$ cat src/rtl/bip_control_unit_pkg.sv
// Shared definitions for the BIP sequencing control unit: opcodes, FSM states
// and accumulator input mux selections.
package bip_control_unit_pkg;

  localparam logic [4:0] OP_HLT  = 5'b00000;
  localparam logic [4:0] OP_STO  = 5'b00001;
  localparam logic [4:0] OP_LD   = 5'b00010;
  localparam logic [4:0] OP_LDI  = 5'b00011;
  localparam logic [4:0] OP_ADD  = 5'b00100;
  localparam logic [4:0] OP_ADDI = 5'b00101;
  localparam logic [4:0] OP_SUB  = 5'b00110;
  localparam logic [4:0] OP_SUBI = 5'b00111;
  localparam logic [4:0] OP_BEQ  = 5'b01000;
  localparam logic [4:0] OP_BNE  = 5'b01001;
  localparam logic [4:0] OP_JMP  = 5'b01010;

  typedef enum logic [1:0] {
    FETCH = 2'd0,
    EXEC  = 2'd1,
    HALT  = 2'd2
  } state_t;

  localparam logic [1:0] SEL_RAM = 2'd0;
  localparam logic [1:0] SEL_IMM = 2'd1;
  localparam logic [1:0] SEL_ALU = 2'd2;

endpackage

$ cat src/rtl/bip_opcode_decoder.sv
// Combinational BIP opcode decoder: datapath controls plus branch-taken and
// halt indications for the sequencer.
module bip_opcode_decoder
  import bip_control_unit_pkg::*;
#(
  parameter int NB_OPCODE        = 5,
  parameter int NB_DECODER_SEL_A = 2
) (
  input  logic [NB_OPCODE-1:0]        i_opcode,
  input  logic                        i_accZero,
  output logic                        o_wrPc,
  output logic [NB_DECODER_SEL_A-1:0] o_selA,
  output logic                        o_selB,
  output logic                        o_wrAcc,
  output logic [NB_OPCODE-1:0]        o_op,
  output logic                        o_wrRam,
  output logic                        o_rdRam,
  output logic                        o_branch,
  output logic                        o_halt
);

  // Anything not listed falls through as a NOP with every control low.
  always_comb begin
    o_wrPc   = 1'b0;
    o_selA   = '0;
    o_selB   = 1'b0;
    o_wrAcc  = 1'b0;
    o_op     = '0;
    o_wrRam  = 1'b0;
    o_rdRam  = 1'b0;
    o_branch = 1'b0;
    o_halt   = 1'b0;
    case (i_opcode)
      NB_OPCODE'(OP_HLT): begin
        o_halt = 1'b1;
      end
      NB_OPCODE'(OP_STO): begin
        o_wrPc  = 1'b1;
        o_wrRam = 1'b1;
        o_op    = i_opcode;
      end
      NB_OPCODE'(OP_LD): begin
        o_wrPc  = 1'b1;
        o_selA  = NB_DECODER_SEL_A'(SEL_RAM);
        o_wrAcc = 1'b1;
        o_rdRam = 1'b1;
        o_op    = i_opcode;
      end
      NB_OPCODE'(OP_LDI): begin
        o_wrPc  = 1'b1;
        o_selA  = NB_DECODER_SEL_A'(SEL_IMM);
        o_wrAcc = 1'b1;
        o_op    = i_opcode;
      end
      NB_OPCODE'(OP_ADD), NB_OPCODE'(OP_SUB): begin
        o_wrPc  = 1'b1;
        o_selA  = NB_DECODER_SEL_A'(SEL_ALU);
        o_wrAcc = 1'b1;
        o_rdRam = 1'b1;
        o_op    = i_opcode;
      end
      NB_OPCODE'(OP_ADDI), NB_OPCODE'(OP_SUBI): begin
        o_wrPc  = 1'b1;
        o_selA  = NB_DECODER_SEL_A'(SEL_ALU);
        o_selB  = 1'b1;
        o_wrAcc = 1'b1;
        o_op    = i_opcode;
      end
      NB_OPCODE'(OP_BEQ): begin
        o_wrPc   = 1'b1;
        o_op     = i_opcode;
        o_branch = i_accZero;
      end
      NB_OPCODE'(OP_BNE): begin
        o_wrPc   = 1'b1;
        o_op     = i_opcode;
        o_branch = ~i_accZero;
      end
      NB_OPCODE'(OP_JMP): begin
        o_wrPc   = 1'b1;
        o_op     = i_opcode;
        o_branch = 1'b1;
      end
      default: ;
    endcase
  end

endmodule

$ cat src/rtl/bip_control_unit.sv
// BIP sequencing control unit: fetch/execute FSM, program counter, latched
// halt, single-step gating and a saturating executed-instruction counter.
module bip_control_unit
  import bip_control_unit_pkg::*;
#(
  parameter int NB_OPCODE        = 5,
  parameter int NB_OPERAND       = 11,
  parameter int NB_ADDR          = 11,
  parameter int NB_DECODER_SEL_A = 2,
  parameter int NB_COUNT         = 16
) (
  input  logic                          i_clock,
  input  logic                          i_reset,
  input  logic [NB_OPCODE+NB_OPERAND-1:0] i_instr,
  input  logic                          i_acc_zero,
  input  logic                          i_step_mode,
  input  logic                          i_step,
  output logic [NB_ADDR-1:0]            o_pc,
  output logic [NB_OPERAND-1:0]         o_operand,
  output logic                          o_wrPc,
  output logic                          o_selB,
  output logic                          o_wrAcc,
  output logic                          o_wrRam,
  output logic                          o_rdRam,
  output logic [NB_DECODER_SEL_A-1:0]   o_selA,
  output logic [NB_OPCODE-1:0]          o_op,
  output logic                          o_halted,
  output logic [NB_COUNT-1:0]           o_count
);

  state_t state;
  state_t nextState;

  logic [NB_ADDR-1:0]          pc;
  logic [NB_COUNT-1:0]         count;
  logic [NB_OPCODE-1:0]        opcode;
  logic [NB_OPERAND-1:0]       operand;

  logic                        decWrPc;
  logic [NB_DECODER_SEL_A-1:0] decSelA;
  logic                        decSelB;
  logic                        decWrAcc;
  logic [NB_OPCODE-1:0]        decOp;
  logic                        decWrRam;
  logic                        decRdRam;
  logic                        decBranch;
  logic                        decHalt;

  assign opcode  = i_instr[NB_OPCODE+NB_OPERAND-1 -: NB_OPCODE];
  assign operand = i_instr[NB_OPERAND-1:0];

  bip_opcode_decoder #(
    .NB_OPCODE        (NB_OPCODE),
    .NB_DECODER_SEL_A (NB_DECODER_SEL_A)
  ) decoder (
    .i_opcode  (opcode),
    .i_accZero (i_acc_zero),
    .o_wrPc    (decWrPc),
    .o_selA    (decSelA),
    .o_selB    (decSelB),
    .o_wrAcc   (decWrAcc),
    .o_op      (decOp),
    .o_wrRam   (decWrRam),
    .o_rdRam   (decRdRam),
    .o_branch  (decBranch),
    .o_halt    (decHalt)
  );

  always_ff @(posedge i_clock or posedge i_reset) begin
    if (i_reset) begin
      state <= FETCH;
    end else begin
      state <= nextState;
    end
  end

  // Controls are gated by EXEC so an async reset drops them in the same cycle.
  always_comb begin
    nextState = state;
    o_wrPc    = 1'b0;
    o_selA    = '0;
    o_selB    = 1'b0;
    o_wrAcc   = 1'b0;
    o_op      = '0;
    o_wrRam   = 1'b0;
    o_rdRam   = 1'b0;
    o_operand = '0;
    o_halted  = 1'b0;
    case (state)
      FETCH: begin
        if (!i_step_mode || i_step) begin
          nextState = EXEC;
        end
      end
      EXEC: begin
        nextState = decHalt ? HALT : FETCH;
        o_wrPc    = decWrPc;
        o_selA    = decSelA;
        o_selB    = decSelB;
        o_wrAcc   = decWrAcc;
        o_op      = decOp;
        o_wrRam   = decWrRam;
        o_rdRam   = decRdRam;
        o_operand = operand;
      end
      HALT: begin
        o_halted = 1'b1;
      end
      default: begin
        nextState = FETCH;
      end
    endcase
  end

  // PC advances on every non-halt EXEC, NOPs included, even with wrPc low.
  always_ff @(posedge i_clock or posedge i_reset) begin
    if (i_reset) begin
      pc    <= '0;
      count <= '0;
    end else if (state == EXEC) begin
      if (!decHalt) begin
        pc <= decBranch ? operand[NB_ADDR-1:0] : pc + NB_ADDR'(1);
      end
      if (count != {NB_COUNT{1'b1}}) begin
        count <= count + NB_COUNT'(1);
      end
    end
  end

  assign o_pc    = pc;
  assign o_count = count;

endmodule
$ cat config.mk
export PLATFORM = ihp-sg13g2
export DESIGN_NAME = bip_control_unit
export DESIGN_NICKNAME = d
export VERILOG_FILES = /design/src/rtl/bip_control_unit_pkg.sv /design/src/rtl/bip_opcode_decoder.sv /design/src/rtl/bip_control_unit.sv
export SDC_FILE = /design/constraint.sdc
export NUM_CORES = 1
export LEC_CHECK = 0
export BUFFER_PORTS_ARGS = -buffer_cell sg13g2_buf_1
export CORE_ASPECT_RATIO = 0.75
export CORE_MARGIN = 17
export CORE_UTILIZATION = 50
export CTS_CLUSTER_SIZE = 8
export DETAILED_ROUTE_END_ITERATION = 12
export MAX_ROUTING_LAYER = Metal4
export PLACE_DENSITY = 0.79
export SYNTH_ARGS = -nofsm -noshare
export SYNTH_HDL_FRONTEND = slang
export SYNTH_HIERARCHICAL = 1
export SYNTH_SLANG_ARGS = --single-unit
export TNS_END_PERCENT = 100
$ cat constraint.sdc
create_clock -name i_clock -period 1.25 [get_ports i_clock]
set_input_delay 0.0625 -clock i_clock [delete_from_list [all_inputs] [get_ports i_clock]]
set_output_delay 0.0625 -clock i_clock [all_outputs]
set_load 0.05 [all_outputs]
$ cat ihp-sg13g2_excerpts/config.mk
# From ihp-sg13g2/config.mk (excerpt)
# A value set with ?= is a default, which the design's own settings replace.
export DONT_USE_CELLS += \
sg13g2_lgcp_1 \
sg13g2_sighold \
sg13g2_slgcp_1 \
sg13g2_dfrbp_2
export MIN_ROUTING_LAYER    ?= Metal2
export MAX_ROUTING_LAYER    ?= Metal5
$ cat ihp-sg13g2_excerpts/tech.lef
# From ihp-sg13g2/lef/sg13g2_tech.lef (excerpt)
LAYER Metal2
  TYPE ROUTING ;
  DIRECTION VERTICAL ;
  PITCH 0.48 ;
  WIDTH 0.20 ;
END Metal2
LAYER Metal3
  TYPE ROUTING ;
  DIRECTION HORIZONTAL ;
  PITCH 0.42 ;
  WIDTH 0.20 ;
END Metal3
LAYER Metal4
  TYPE ROUTING ;
  DIRECTION VERTICAL ;
  PITCH 0.48 ;
  WIDTH 0.20 ;
END Metal4
LAYER Metal5
  TYPE ROUTING ;
  DIRECTION HORIZONTAL ;
  PITCH 0.42 ;
  WIDTH 0.20 ;
END Metal5
# From ihp-sg13g2/lef/sg13g2_stdcell.lef (excerpt)
SITE CoreSite
  CLASS CORE ;
  SIZE 0.48 BY 3.78 ;
END CoreSite
$ cat ihp-sg13g2_excerpts/setRC.tcl
# From ihp-sg13g2/setRC.tcl (excerpt)
# kohm/um and pF/um, for estimates until the routed wires are extracted.
set_layer_rc -layer Metal2 -resistance 2.53519E-03 -capacitance 1.69121E-04
set_layer_rc -layer Metal3 -resistance 1.54329E-03 -capacitance 1.82832E-04
set_layer_rc -layer Metal4 -resistance 6.31424E-04 -capacitance 1.66454E-04
set_layer_rc -layer Metal5 -resistance 6.84051E-04 -capacitance 8.57431E-05
set_wire_rc -signal -resistance 2.07259E-03 -capacitance 1.73072E-04
set_wire_rc -clock -resistance 2.48603E-03 -capacitance 1.44812E-04
$ cat ihp-sg13g2_excerpts/cells.lib
/* Parts of the Liberty data used for synthesis and timing (excerpt, values as in the source).
   Cells: for some kinds of gate, the type with the most instances after synthesis (run 1). Some
   cells of the worst setup path after synthesis (run 1) are included. Some of that path's arcs have
   their delay table, in full. Further tables are examples, with their first few index points only.
   Everything else is left out. */
/* ihp-sg13g2/lib/sg13g2_stdcell_typ_1p20V_25C.lib */
library (sg13g2_stdcell_typ_1p20V_25C) {
  delay_model : table_lookup;
  capacitive_load_unit (1,pf);
  leakage_power_unit : "1pW";
  time_unit : "1ns";
  voltage_unit : "1V";
  nom_temperature : 25;
  nom_voltage : 1.2;
  operating_conditions (sg13g2_stdcell_typ_1p20V_25C) {
    process : 1;
    temperature : 25;
    voltage : 1.2;
  }
  lu_table_template (TIMING_DELAY_7x7ds1) {
    variable_1 : input_net_transition;
    variable_2 : total_output_net_capacitance;
  }
  power_lut_template (passive_POWER_7x1ds1) {
    variable_1 : input_transition_time;
  }
  cell (sg13g2_a21oi_1) {
    area : 9.072;
    cell_leakage_power : 114.477;
    pin (Y) {
      direction : "output";
      function : "!((A1*A2)+B1)";
    }
    pin (A1) {
      direction : "input";
      capacitance : 0.00301392;
    }
    pin (A2) {
      direction : "input";
      capacitance : 0.00304949;
    }
    pin (B1) {
      direction : "input";
      capacitance : 0.00287829;
    }
  }
  cell (sg13g2_and2_1) {
    area : 9.072;
    cell_leakage_power : 137.61;
    pin (X) {
      direction : "output";
      function : "(A*B)";
    }
    pin (A) {
      direction : "input";
      capacitance : 0.00254256;
    }
    pin (B) {
      direction : "input";
      capacitance : 0.00253612;
    }
  }
  cell (sg13g2_dfrbpq_1) {
    area : 48.9888;
    cell_leakage_power : 510.516;
    pin (Q) {
      direction : "output";
      function : "IQ";
    }
    pin (CLK) {
      direction : "input";
      capacitance : 0.00276968;
      internal_power () {
        rise_power (passive_POWER_7x1ds1) {
          index_1 ("0.0186, 0.0966, 0.174");
          values ( \
            "0.0110468, 0.0106605, 0.0106869" \
          );
        }
      }
    }
    pin (D) {
      direction : "input";
      capacitance : 0.00141962;
    }
    pin (RESET_B) {
      direction : "input";
      capacitance : 0.00508666;
    }
    ff (IQ,IQN) {
      clear : "RESET_B'";
      clocked_on : "CLK";
      next_state : "D";
    }
  }
  cell (sg13g2_nand4_1) {
    area : 10.8864;
    pin (Y) {
      direction : "output";
      function : "!(A*B*C*D)";
      timing () {
        related_pin : "D";
        timing_sense : negative_unate;
        timing_type : combinational;
        cell_fall (TIMING_DELAY_7x7ds1) {
          index_1 ("0.0186, 0.0966, 0.174, 0.3294, 0.6408, 1.263, 2.5074");
          index_2 ("0.001, 0.0234, 0.039, 0.0648, 0.108, 0.18, 0.3");
          values ( \
            "0.0829563, 0.26089, 0.383439, 0.585524, 0.924268, 1.4886, 2.429", \
            "0.108794, 0.289985, 0.412895, 0.615797, 0.954387, 1.51909, 2.45905", \
            "0.1265, 0.313436, 0.436884, 0.639755, 0.978807, 1.54337, 2.48389", \
            "0.15249, 0.354015, 0.480567, 0.684932, 1.02435, 1.58912, 2.53059", \
            "0.187634, 0.422377, 0.557601, 0.77073, 1.11463, 1.68012, 2.62139", \
            "0.228723, 0.531543, 0.685669, 0.918641, 1.28188, 1.86062, 2.80524", \
            "0.284925, 0.693449, 0.885356, 1.15815, 1.56272, 2.18255, 3.1595" \
          );
        }
      }
    }
    pin (A) {
      direction : "input";
      capacitance : 0.00287103;
    }
    pin (B) {
      direction : "input";
      capacitance : 0.00301034;
    }
    pin (C) {
      direction : "input";
      capacitance : 0.00302907;
    }
    pin (D) {
      direction : "input";
      capacitance : 0.00299934;
    }
  }
  cell (sg13g2_nor2_1) {
    area : 7.2576;
    cell_leakage_power : 82.9235;
    pin (Y) {
      direction : "output";
      function : "!(A+B)";
    }
    pin (A) {
      direction : "input";
      capacitance : 0.00304068;
    }
    pin (B) {
      direction : "input";
      capacitance : 0.00291906;
    }
  }
  cell (sg13g2_nor4_2) {
    area : 21.7728;
    pin (Y) {
      direction : "output";
      function : "!(A+B+C+D)";
      timing () {
        related_pin : "D";
        timing_sense : negative_unate;
        timing_type : combinational;
        cell_rise (TIMING_DELAY_7x7ds1) {
          index_1 ("0.0186, 0.0966, 0.174, 0.3294, 0.6408, 1.263, 2.5074");
          index_2 ("0.001, 0.0468, 0.078, 0.1296, 0.216, 0.36, 0.6");
          values ( \
            "0.0622659, 0.339914, 0.524625, 0.829638, 1.33947, 2.18925, 3.60652", \
            "0.0865372, 0.365531, 0.550956, 0.856861, 1.36738, 2.21835, 3.6346", \
            "0.10441, 0.392836, 0.578081, 0.88404, 1.39485, 2.24543, 3.66182", \
            "0.129409, 0.45039, 0.636735, 0.941819, 1.453, 2.30386, 3.72115", \
            "0.166101, 0.55329, 0.753328, 1.06395, 1.57442, 2.42375, 3.84058", \
            "0.220015, 0.705173, 0.942359, 1.28658, 1.81679, 2.66525, 4.07752", \
            "0.301002, 0.919793, 1.21571, 1.63282, 2.23821, 3.14494, 4.57077" \
          );
        }
      }
    }
    pin (A) {
      direction : "input";
      capacitance : 0.00575888;
    }
    pin (B) {
      direction : "input";
      capacitance : 0.00571716;
    }
    pin (C) {
      direction : "input";
      capacitance : 0.00567206;
    }
    pin (D) {
      direction : "input";
      capacitance : 0.00553397;
    }
  }
}
# Use of the excerpt's cells after synthesis (run 1)
synth_cells_by_type:
  columns: ["cell", "count", "area_um2"]
  rows:
  - ["dfrbpq_1", 29, 1420.7]
  - ["and2_1", 29, 263.1]
  - ["nor2_1", 24, 174.2]
  - ["a21oi_1", 23, 208.7]
  - ["nand4_1", 12, 130.6]
  - ["nor4_2", 2, 43.5]
  - ["other types (23)", 116, 1128.4]
  - ["total", 235, 3369.2]

# Cell delays on the worst setup path before layout (run 1)
# Ideal clock, no wire load.
synth_launch:
  path_kind: "reg2reg"
  launch_clk_at_ns: 0.0000
synth_arcs:
  columns: ["cell", "pins", "edge_in_out", "input_slew_ns", "fanout", "load_pF", "arc_delay_ns", "t_out_ns"]
  rows:
  - ["dfrbpq_1", "CLK to Q", "rise to rise", 0.0000, 6, 0.0652, 0.3287, 0.3287]
  - ["nand4_1", "C to Y", "rise to fall", 0.2705, 3, 0.0110, 0.2300, 0.5587]
  - ["nor4_2", "D to Y", "fall to rise", 0.1867, 9, 0.0278, 0.2770, 0.8357]
  - ["nand4_1", "D to Y", "rise to fall", 0.3004, 1, 0.0051, 0.1837, 1.0194]
  - ["xnor2_1", "B to Y", "fall to fall", 0.1317, 1, 0.0014, 0.1152, 1.1346]
synth_path_end:
  arrival_time_ns: 1.1346
  t_required_ns: 1.1194
  path_slack_ns: -0.0152

==> flow_summary.json, run 1 <==
{
  "gp_congestion": 0.632,
  "grt_max_degree": 9,
  "taps": 0,
  "diodes": 0,
  "cts_made_buffers": 9,
  "final_nets": 354,
  "dpl.cell_count": 321,
  "clkSlewWorstSetupHoldPaths_ns": 0.03,
  "wl_metal3_um": 3450,
  "worstSetupPathType": "flop to primary output",
  "fp.dieH_um": 105,
  "fin_skew_ns": 0.00632,
  "grtUsageTotal_pct": 11.3,
  "ctsRootBufferMaster": "buf_4",
  "placed_area_mm2": 0.00397,
  "io_pins": 72,
  "routed-wl-metal4_um": 119,
  "clk_latency_ns": 0.22,
  "rsz0062_at_grt": "no",
  "report.power.total_mw": 3.56,
  "drt_wl_total_um": 7710,
  "dp_slack_ns": 0.0236,
  "antenna_found_initial": 0,
  "fin_ws_ns": 0.0881,
  "hold_ws_ns": 0.0236,
  "drv_fanout": 0,
  "synth_area_leaders": "dfrbpq_1 42%, and2_1 7.8%, a21oi_1 6.2%",
  "drive_gt1_share_pct": 10.7,
  "yosysWarningCount": 4,
  "final_cells": 338,
  "dr_total_vias": 1954,
  "netlist_area_mm2": 0.00337,
  "setup_violations": 0,
  "drc_errors": 0,
  "crit_fanout": 8,
  "synth_cells": 235,
  "fin_area_mm2": 0.00420,
  "p_clk_share_pct": 15.2,
  "top_layer": "Metal4",
  "relSlewSlack_pct": 89.9,
  "ys_ff_latch": 29,
  "finalHoldViolations": 0,
  "wl_per_cell_um": 22.8,
  "synth_top_area_share_pct": 42.2,
  "syn_to_final_growth_pct": 24.6,
  "cts.sinks": 29,
  "cap_violations": 0,
  "cp-start-kind": "flop",
  "layout_min_cycle_time_ns": 1.16,
  "synth_cell_types": 29,
  "finalSetupTns_ns": 0,
  "min_path_type": "input pin to flop",
  "cp.required_ns": 1.19,
  "cts_tree": "done",
  "cp.arrival_ns": 1.10,
  "drt_iter0_drc": 72,
  "multi_input_area_mm2": 0.00175,
  "ys_seq_area_share_pct": 42.2,
  "slew_violations": 0,
  "place_hpwl_um": 6200,
  "grt_pass1_wl_um": 12500,
  "seq_area_mm2": 0.00143,
  "status": "finished, final reports clean",
  "seqPwrFrac_pct": 50.9,
  "synth_top_cell_by_area": "dfrbpq_1",
  "die_area_mm2": 0.0135,
  "swShare_pct": 37.3,
  "end_kind": "primary output",
  "firstDrtPassIters": 4,
  "vdd.ir_drop.worst_uv": 9480,
  "power_leakage_nw": 155,
  "max_slew.worst_pin.slew_ns": 0.253,
  "final_util_pct": 65.6,
  "clock_path_buffers": 2,
  "core_mm2": 0.00640,
  "fin_crit_sh_pct": 93.0,
  "power_switching_mw": 1.33,
  "num_rows": 18,
  "grt_overflow": 0,
  "synth_nets": 256,
  "io_buffers": 70,
  "fill_cells": 346,
  "synth_flop_cell": "dfrbpq_1",
  "cts_hold_buf": 0,
  "wl_metal2_um": 4140,
  "p_int_mw": 2.24,
  "max_freq_ghz": 0.861,
  "cts_max_level": 3,
  "die_x_um": 129,
  "p_per_area_mw_per_mm2": 849,
  "syn_avg_cell_area_um2": 14.3,
  "synth_common_cells": "29 x and2_1, 29 x dfrbpq_1, 24 x nor2_1, 23 x a21oi_1, 20 x o21ai_1",
  "combPwrFrac_pct": 33.9,
  "viasPerCell": 5.78,
  "start_util_pct": 52.6,
  "ant_nets": 0,
  "grt_pass1_vias": 2011
}
what timing repair did:
action	CTS	global route
setup buffers	0	1
setup endpoints to repair	9	13
gates resized for setup	8	8
power by group through the flow:
stage	Clock (mW)	Combinational (mW)	Sequential, mW
3_5_place_dp	0	1.20	1.82
4_1_cts	0.554	1.21	1.81
5_1_grt	0.595	1.30	1.85
6_report	0.542	1.21	1.81
2_1_floorplan	0	0.484	2.19
3_3_place_gp	0	1.18	1.81
cells in the final DEF (no fill, tap or decap), types with 5 or more instances in the layout:
| cell type | synthesis | final |
|---|---|---|
| a21oi_1 | 23 | 23 |
| a22oi_1 | 5 | 5 |
| and2_1 | 29 | 29 |
| buf_1 | 10 | 88 |
| buf_2 | 1 | 14 |
| buf_4 | 1 | 12 |
| dfrbpq_1 | 29 | 24 |
| dfrbpq_2 | 0 | 5 |
| inv_1 | 11 | 14 |
| nand2_1 | 9 | 9 |
| nand2b_1 | 7 | 7 |
| nand3_1 | 6 | 6 |
| nand4_1 | 12 | 12 |
| nor2_1 | 24 | 23 |
| nor2b_1 | 10 | 9 |
| nor3_1 | 9 | 9 |
| o21ai_1 | 20 | 20 |
cells by family (layout without fill, tap and decap cells):
kind of cell,count (synthesis),after routing,share of synthesized area [%]
other,1,1,0.215
XOR/XNOR,3,3,1.29
flip-flops,29,29,42.2
buffers and inverters,25,128,6.03
AND/OR/NAND/NOR,122,122,34.1
AO/OA/AOI/OAI,54,54,15.6
multiplexers,1,1,0.539
final timing paths:
kind | from | endpoint | slack, ns | depth (start not counted)
max in group asynchronous | i_reset | o_pc[10] | 0.73 | 4
hold reg to reg | o_count[9] | o_count[9] | 0.30 | 2
min in group asynchronous | i_reset | o_count[7] | 0.13 | 2
setup / recovery | state[0] | o_operand[4] | 0.09 | 5
hold / removal | i_step | state[0] | 0.02 | 3
setup reg to reg | state[1] | o_count[8] | 0.13 | 5
worst max-delay path, stage by stage, from the launching register on:
cell      delay (ns)
dfrbpq_1        0.23
nor2b_2         0.15
buf_2           0.13
buf_1           0.09
and2_1          0.08
buf_1           0.20
metal layers:
layer   track usage (%)  vias to the layer above
Metal1                -                     1042
Metal2             19.7                      883
Metal3             13.4                       29
Metal4           0.0350                        0
Metal5                -                        -
sequential cells by signal (all words and copies together) (netlist names):
name     cells
o_count     16
o_pc        11
state        2
cell type report:
class / instances / share of cell area (%)
Inverter: 11 / 1.43
Sequential cell: 29 / 34.1
Clock inverter: 3 / 0.389
Tie cell: 1 / 0.173
Clock buffer: 13 / 3.80
Timing Repair Buffer: 101 / 18.6
Multi-Input combinational cell: 180 / 41.6
Note: power is estimated with default switching activity, not from simulation.
==> run 2, diff against run 1 <==
--- a/config.mk
+++ b/config.mk
@@ -8,11 +8,10 @@
 export BUFFER_PORTS_ARGS = -buffer_cell sg13g2_buf_1
 export CORE_ASPECT_RATIO = 0.75
 export CORE_MARGIN = 17
-export CORE_UTILIZATION = 50
+export CORE_UTILIZATION = 36
 export CTS_CLUSTER_SIZE = 8
 export DETAILED_ROUTE_END_ITERATION = 12
 export MAX_ROUTING_LAYER = Metal4
-export PLACE_DENSITY = 0.79
 export SYNTH_ARGS = -nofsm -noshare
 export SYNTH_HDL_FRONTEND = slang
 export SYNTH_HIERARCHICAL = 1
==> run 2 against run 1 <==
Critical path depth unchanged. Flip-flop and latch count did not move. Count of clock-buffer cells in the layout unchanged. Global-route usage down 2.8 points.
==> flow_summary.json, run 2 (same netlist as run 1, synthesis figures left out) <==
{
  "drv_fanout": 0,
  "start_util_pct": 38.1,
  "diodes": 0,
  "drt_iter0_drc": 117,
  "slowest_stage": "dfrbpq_1",
  "ant_nets": 0,
  "final_nets": 354,
  "cts.sinks": 29,
  "clock_path_buffers": 2,
  "syn_to_final_growth_pct": 25.0,
  "routed-wl-metal4_um": 65,
  "min_path_type": "input pin to flop",
  "cts_tree": "done",
  "reg2reg_from": "state[1]",
  "firstDrtPassIters": 4,
  "io_pins": 72,
  "setup_violations": 0,
  "final_common_cell": "buf_1",
  "grt_pass1_wl_um": 11900,
  "cp.arrival_ns": 1.10,
  "cp-start-kind": "flop",
  "slowest_delay_ns": 0.23,
  "num_rows": 21,
  "p_per_area_mw_per_mm2": 841,
  "max_slew.worst_pin.slew_ns": 0.299,
  "cts_made_buffers": 9,
  "taps": 0,
  "vdd.ir_drop.worst_uv": 8440,
  "grt_pass1_vias": 1967,
  "cp.required_ns": 1.19,
  "gp_congestion": 0.658,
  "finalSetupTns_ns": 0,
  "fin_crit_sh_pct": 92.9,
  "viasPerCell": 5.55,
  "grtUsageTotal_pct": 8.47,
  "max_freq_ghz": 0.861,
  "grt_overflow": 0,
  "dpl.cell_count": 322,
  "die_x_um": 146,
  "worstSetupPathType": "flop to primary output",
  "drt_wl_total_um": 7570,
  "crit_start": "state[0]",
  "clk_latency_ns": 0.22,
  "min_from": "i_step",
  "regToRegEndpoint": "o_count[12]",
  "end_kind": "primary output",
  "antenna_found_initial": 0,
  "wl_metal3_um": 3620,
  "final_cell_mix": "83 x buf_1, 29 x and2_1, 24 x nor2_1, 24 x dfrbpq_1, 23 x a21oi_1",
  "layout_min_cycle_time_ns": 1.16,
  "status": "finished, final reports clean",
  "die_area_mm2": 0.0172,
  "power_leakage_nw": 302,
  "r2r_setup_slack_ns": 0.11,
  "fp.dieH_um": 118,
  "place_hpwl_um": 6140,
  "crit_top_cell": "buf_1",
  "io_buffers": 70,
  "finalHoldViolations": 0,
  "clkSlewWorstSetupHoldPaths_ns": 0.03,
  "timing.critical_path.to": "o_op[0]",
  "r2r_cells": 6,
  "path_cells": "nor2b_2, buf_4, buf_1, and2_1, buf_1",
  "drc_errors": 0,
  "dr_total_vias": 1877,
  "crit_family": "buffers and inverters",
  "cp_num_cells": 5,
  "grt_max_degree": 9,
  "largest_reg_flops": 16,
  "cts_max_level": 3,
  "wl_per_cell_um": 22.4,
  "wl_metal2_um": 3880,
  "path_buf_inv": 3,
  "crit_fanout": 8,
  "relSlewSlack_pct": 88.1,
  "ctsRootBufferMaster": "buf_4",
  "core_mm2": 0.00884,
  "fin_skew_ns": 0.00622,
  "drive_gt1_share_pct": 11.8,
  "slew_violations": 0,
  "final_cells": 338,
  "rsz0062_at_grt": "no",
  "cap_violations": 0
}
run 2: cell types whose count changed in the layout (fill, tap and decap cells not counted):
cell    change
buf_1       -5
buf_2       +5
buf_4       -1
buf_8       +1
nor2_1      +1
nor2_2      -1
run 2: worst min-delay path, stage by stage:
cell and delay (ns):
buf_1 0.05, nor2b_1 0.06, nor3_1 0.04
run 2: timing repair:
| item | CTS | global route |
|---|---|---|
| gates resized for setup | 6 | 12 |
| hold buffers | 0 | 0 |
| pin swaps | 0 | 0 |
| setup endpoints to repair | 6 | 19 |
| setup buffers | 0 | 0 |
run 2: worst min path at each step:
| stage | endpoint | slack, ns | depth (start not counted) |
|---|---|---|---|
| 2_1_floorplan | state[0] | 0.17 | 2 |
| 3_3_place_gp | state[0] | 0.25 | 3 |
| 3_5_place_dp | state[0] | 0.26 | 3 |
| 4_1_cts | state[0] | 0.03 | 3 |
| 5_1_grt | state[0] | 0.04 | 3 |
| 6_report | state[0] | 0.03 | 3 |
run 2: layer usage:
metal	GRT usage (%)	vias to the layer above	share of wire [%]
Metal5	-	-	0
Metal4	0	0	0.86
Metal3	10.6	17	48
Metal2	14.1	813	51
Metal1	-	1047	-
run 2: where the power goes:
| group | switching [mW] | internal [mW] |
|---|---|---|
| clock network | 0.237 | 0.306 |
| logic | 0.877 | 0.318 |
| registers | 0.195 | 1.61 |
| total | 1.31 | 2.24 |
run 2: stage by stage:
stage / utilization (%) / hold WS [ns] / instance area (µm²) / total power, mW / setup WS (ns)
2_1_floorplan: - / 0.173 / 3380 / 2.67 / 0.00718
3_3_place_gp: 45.2 / 0.247 / 4000 / 3.00 / 0.137
3_5_place_dp: 45.2 / 0.257 / 4000 / 3.01 / 0.114
4_1_cts: 47.4 / 0.0281 / 4190 / 3.56 / 0.00459
5_1_grt: 47.7 / 0.0429 / 4210 / 3.74 / 0.00216
6_report: 47.7 / 0.0315 / 4210 / 3.54 / 0.0884
run 2: final cells by class:
type                    instances  area (µm²)
fillers                       565        4630
multi-input cells             180        1740
flip-flops and latches         29        1430
repair buffers                101         798
clock buffers                  13         160
inverters                      11        59.9
clock inverters                 3        16.3
tie cells                       1        7.26
==> run 3, diff against run 2 <==
--- a/config.mk
+++ b/config.mk
@@ -5,12 +5,13 @@
 export SDC_FILE = /design/constraint.sdc
 export NUM_CORES = 1
 export LEC_CHECK = 0
-export BUFFER_PORTS_ARGS = -buffer_cell sg13g2_buf_1
+export BUFFER_PORTS_ARGS = -buffer_cell sg13g2_buf_4
 export CORE_ASPECT_RATIO = 0.75
 export CORE_MARGIN = 17
 export CORE_UTILIZATION = 36
 export CTS_CLUSTER_SIZE = 8
 export DETAILED_ROUTE_END_ITERATION = 12
+export HOLD_SLACK_MARGIN = 0.12
 export MAX_ROUTING_LAYER = Metal4
 export SYNTH_ARGS = -nofsm -noshare
 export SYNTH_HDL_FRONTEND = slang
==> constraint.sdc (replaced) <==
create_clock -name i_clock -period 1.3 [get_ports i_clock]
set_input_delay 0.065 -clock i_clock [delete_from_list [all_inputs] [get_ports i_clock]]
set_output_delay 0.065 -clock i_clock [all_outputs]
set_load 0.05 [all_outputs]
==> run 3 against run 2 <==
Power increased by 1.7%. Routed wire length increased by 8.2%. Design area increased by 14%. Combinational power increased by 18%. Via count increased by 3.1%. Worst setup slack improved by 0.031 ns. Clock power decreased by 12%. First-iteration DRC count decreased by 43%.
==> flow_summary.json, run 3 (same netlist as run 1, synthesis figures left out) <==
{
  "status": "finished, final reports clean",
  "taps": 0,
  "cp-start-kind": "flop",
  "setup_violations": 0,
  "cp.required_ns": 1.24,
  "seqPwrFrac_pct": 47.6,
  "cts.sinks": 29,
  "worstSetupPathType": "flop to primary output",
  "firstDrtPassIters": 5,
  "clkSlewWorstSetupHoldPaths_ns": 0.04,
  "num_rows": 21,
  "final_common_cell": "buf_4",
  "cap_violations": 0,
  "wl_per_cell_um": 23.6,
  "die_x_um": 146,
  "fp.dieH_um": 118,
  "start_util_pct": 38.1,
  "viasPerCell": 5.58,
  "place_hpwl_um": 6680,
  "grt_pass1_wl_um": 13200,
  "gp_congestion": 0.643,
  "top_layer": "Metal4",
  "slowest_delay_ns": 0.22,
  "die_area_mm2": 0.0172,
  "crit_fanout": 8,
  "rsz0062_at_grt": "no",
  "end_kind": "primary output",
  "cts_tree": "done",
  "wl_metal3_um": 3790,
  "drive_gt1_share_pct": 25.1,
  "hold_ws_ns": 0.129,
  "antenna_found_initial": 0,
  "p_per_area_mw_per_mm2": 748,
  "swShare_pct": 35.7,
  "ctsRootBufferMaster": "buf_4",
  "grt_overflow": 0,
  "core_mm2": 0.00884,
  "dr_total_vias": 1935,
  "wl_metal2_um": 4320,
  "finalSetupTns_ns": 0,
  "drv_fanout": 0,
  "ant_nets": 0,
  "grtUsageTotal_pct": 9.30,
  "largest_reg_flops": 16,
  "max_freq_ghz": 0.847,
  "clk_latency_ns": 0.22,
  "combPwrFrac_pct": 39.1,
  "layout_min_cycle_time_ns": 1.18,
  "drt_iter0_drc": 67,
  "max_slew.worst_pin.slew_ns": 0.264,
  "fin_crit_sh_pct": 90.8,
  "drt_wl_total_um": 8190,
  "syn_to_final_growth_pct": 43.0,
  "final_cell_mix": "79 x buf_4, 29 x and2_1, 29 x buf_1, 29 x dfrbpq_1",
  "p_clk_share_pct": 13.3,
  "io_buffers": 70,
  "path_buf_inv": 3,
  "clock_path_buffers": 2,
  "grt_max_degree": 9,
  "io_pins": 72,
  "cts_made_buffers": 9,
  "diodes": 0,
  "slowest_stage": "dfrbpq_1",
  "power_switching_mw": 1.29,
  "cts_max_level": 3,
  "final_nets": 367,
  "crit_family": "buffers and inverters",
  "routed-wl-metal4_um": 72,
  "grt_pass1_vias": 2116,
  "p_int_mw": 2.32,
  "finalHoldViolations": 0,
  "relSlewSlack_pct": 89.5,
  "cp.arrival_ns": 1.12,
  "slew_violations": 0,
  "power_leakage_nw": 280,
  "min_path_type": "input pin to flop",
  "vdd.ir_drop.worst_uv": 6650,
  "path_cells": "nor2b_1, buf_2, buf_1, and2_1, buf_4",
  "drc_errors": 0,
  "fin_skew_ns": 0.00513
}
-- run 3: cell types whose count changed in the layout (fill, tap and decap cells not counted), moves of 5 or more --
cell / before / now
dlygate4sd3_1: 0 / 11
buf_2: 19 / 4
buf_1: 83 / 29
dfrbpq_2: 5 / 0
buf_4: 11 / 79
dfrbpq_1: 24 / 29
-- run 3: cell type report --
| class | count | area (µm²) |
|---|---|---|
| Fill cell | 530 | 4020 |
| Multi-Input combinational cell | 180 | 1740 |
| Timing Repair Buffer | 114 | 1440 |
| Sequential cell | 29 | 1420 |
| Clock buffer | 9 | 131 |
| Inverter | 11 | 59.9 |
| Clock inverter | 3 | 16.3 |
| Tie cell | 1 | 7.26 |
-- run 3: through the flow --
| stage | total power [mW] | cells | utilization (%) | setup slack (ns) | cell area (µm²) |
|---|---|---|---|---|---|
| after CTS | 3.63 | 345 | 54.3 | 0.0387 | 4800 |
| after global placement | 3.12 | 322 | 50.6 | 0.129 | 4470 |
| final | 3.60 | 347 | 54.5 | 0.120 | 4820 |
| after floorplan | 2.56 | 235 | - | 0.0348 | 3370 |
| after global routing | 3.79 | 347 | 54.5 | 0.00535 | 4820 |
| after detailed placement | 3.12 | 322 | 50.6 | 0.142 | 4470 |
-- run 3: what timing repair did --
item / CTS / global route
setup endpoints to repair: 7 / 23
hold endpoints to repair: 10 / 0
pin swaps: 0 / 1
setup buffers: 0 / 2
hold buffers: 11 / 0
gates resized for setup: 1 / 2
-- run 3: worst reg2reg max path, delay by kind of cell, from the launching register on --
| kind | cells | stage delay, ns |
|---|---|---|
| compound gates | 1 | 0.08 |
| simple gates | 3 | 0.54 |
| flops | 1 | 0.22 |
| buf+inv | 1 | 0.17 |
-- run 3: path summary, 6_finish.rpt --
| kind | depth (start not counted) | endpoint | slack [ns] | from |
|---|---|---|---|---|
| hold reg to reg | 1 | state[0] | 0.29 | state[1] |
| setup reg to reg | 5 | o_count[8] | 0.16 | state[0] |
| hold / removal | 4 | o_pc[7] | 0.13 | i_instr[7] |
| setup / recovery | 5 | o_op[3] | 0.12 | state[0] |
| min in group asynchronous | 2 | o_pc[7] | 0.15 | i_reset |
| max in group asynchronous | 3 | o_count[10] | 0.84 | i_reset |
-- run 3: power groups by stage --
stage,registers (mW),clock network (mW),logic [mW]
final,1.71,0.479,1.41
after global routing,1.74,0.531,1.51
after CTS,1.71,0.491,1.42
after detailed placement,1.72,0,1.40
after global placement,1.73,0,1.40
after floorplan,2.09,0,0.466
-- run 3: layer usage --
metal   track usage [%]  vias up
Metal2             16.0      852
Metal4                0        0
Metal3             11.3       16
Metal5                -        -
Metal1                -     1067
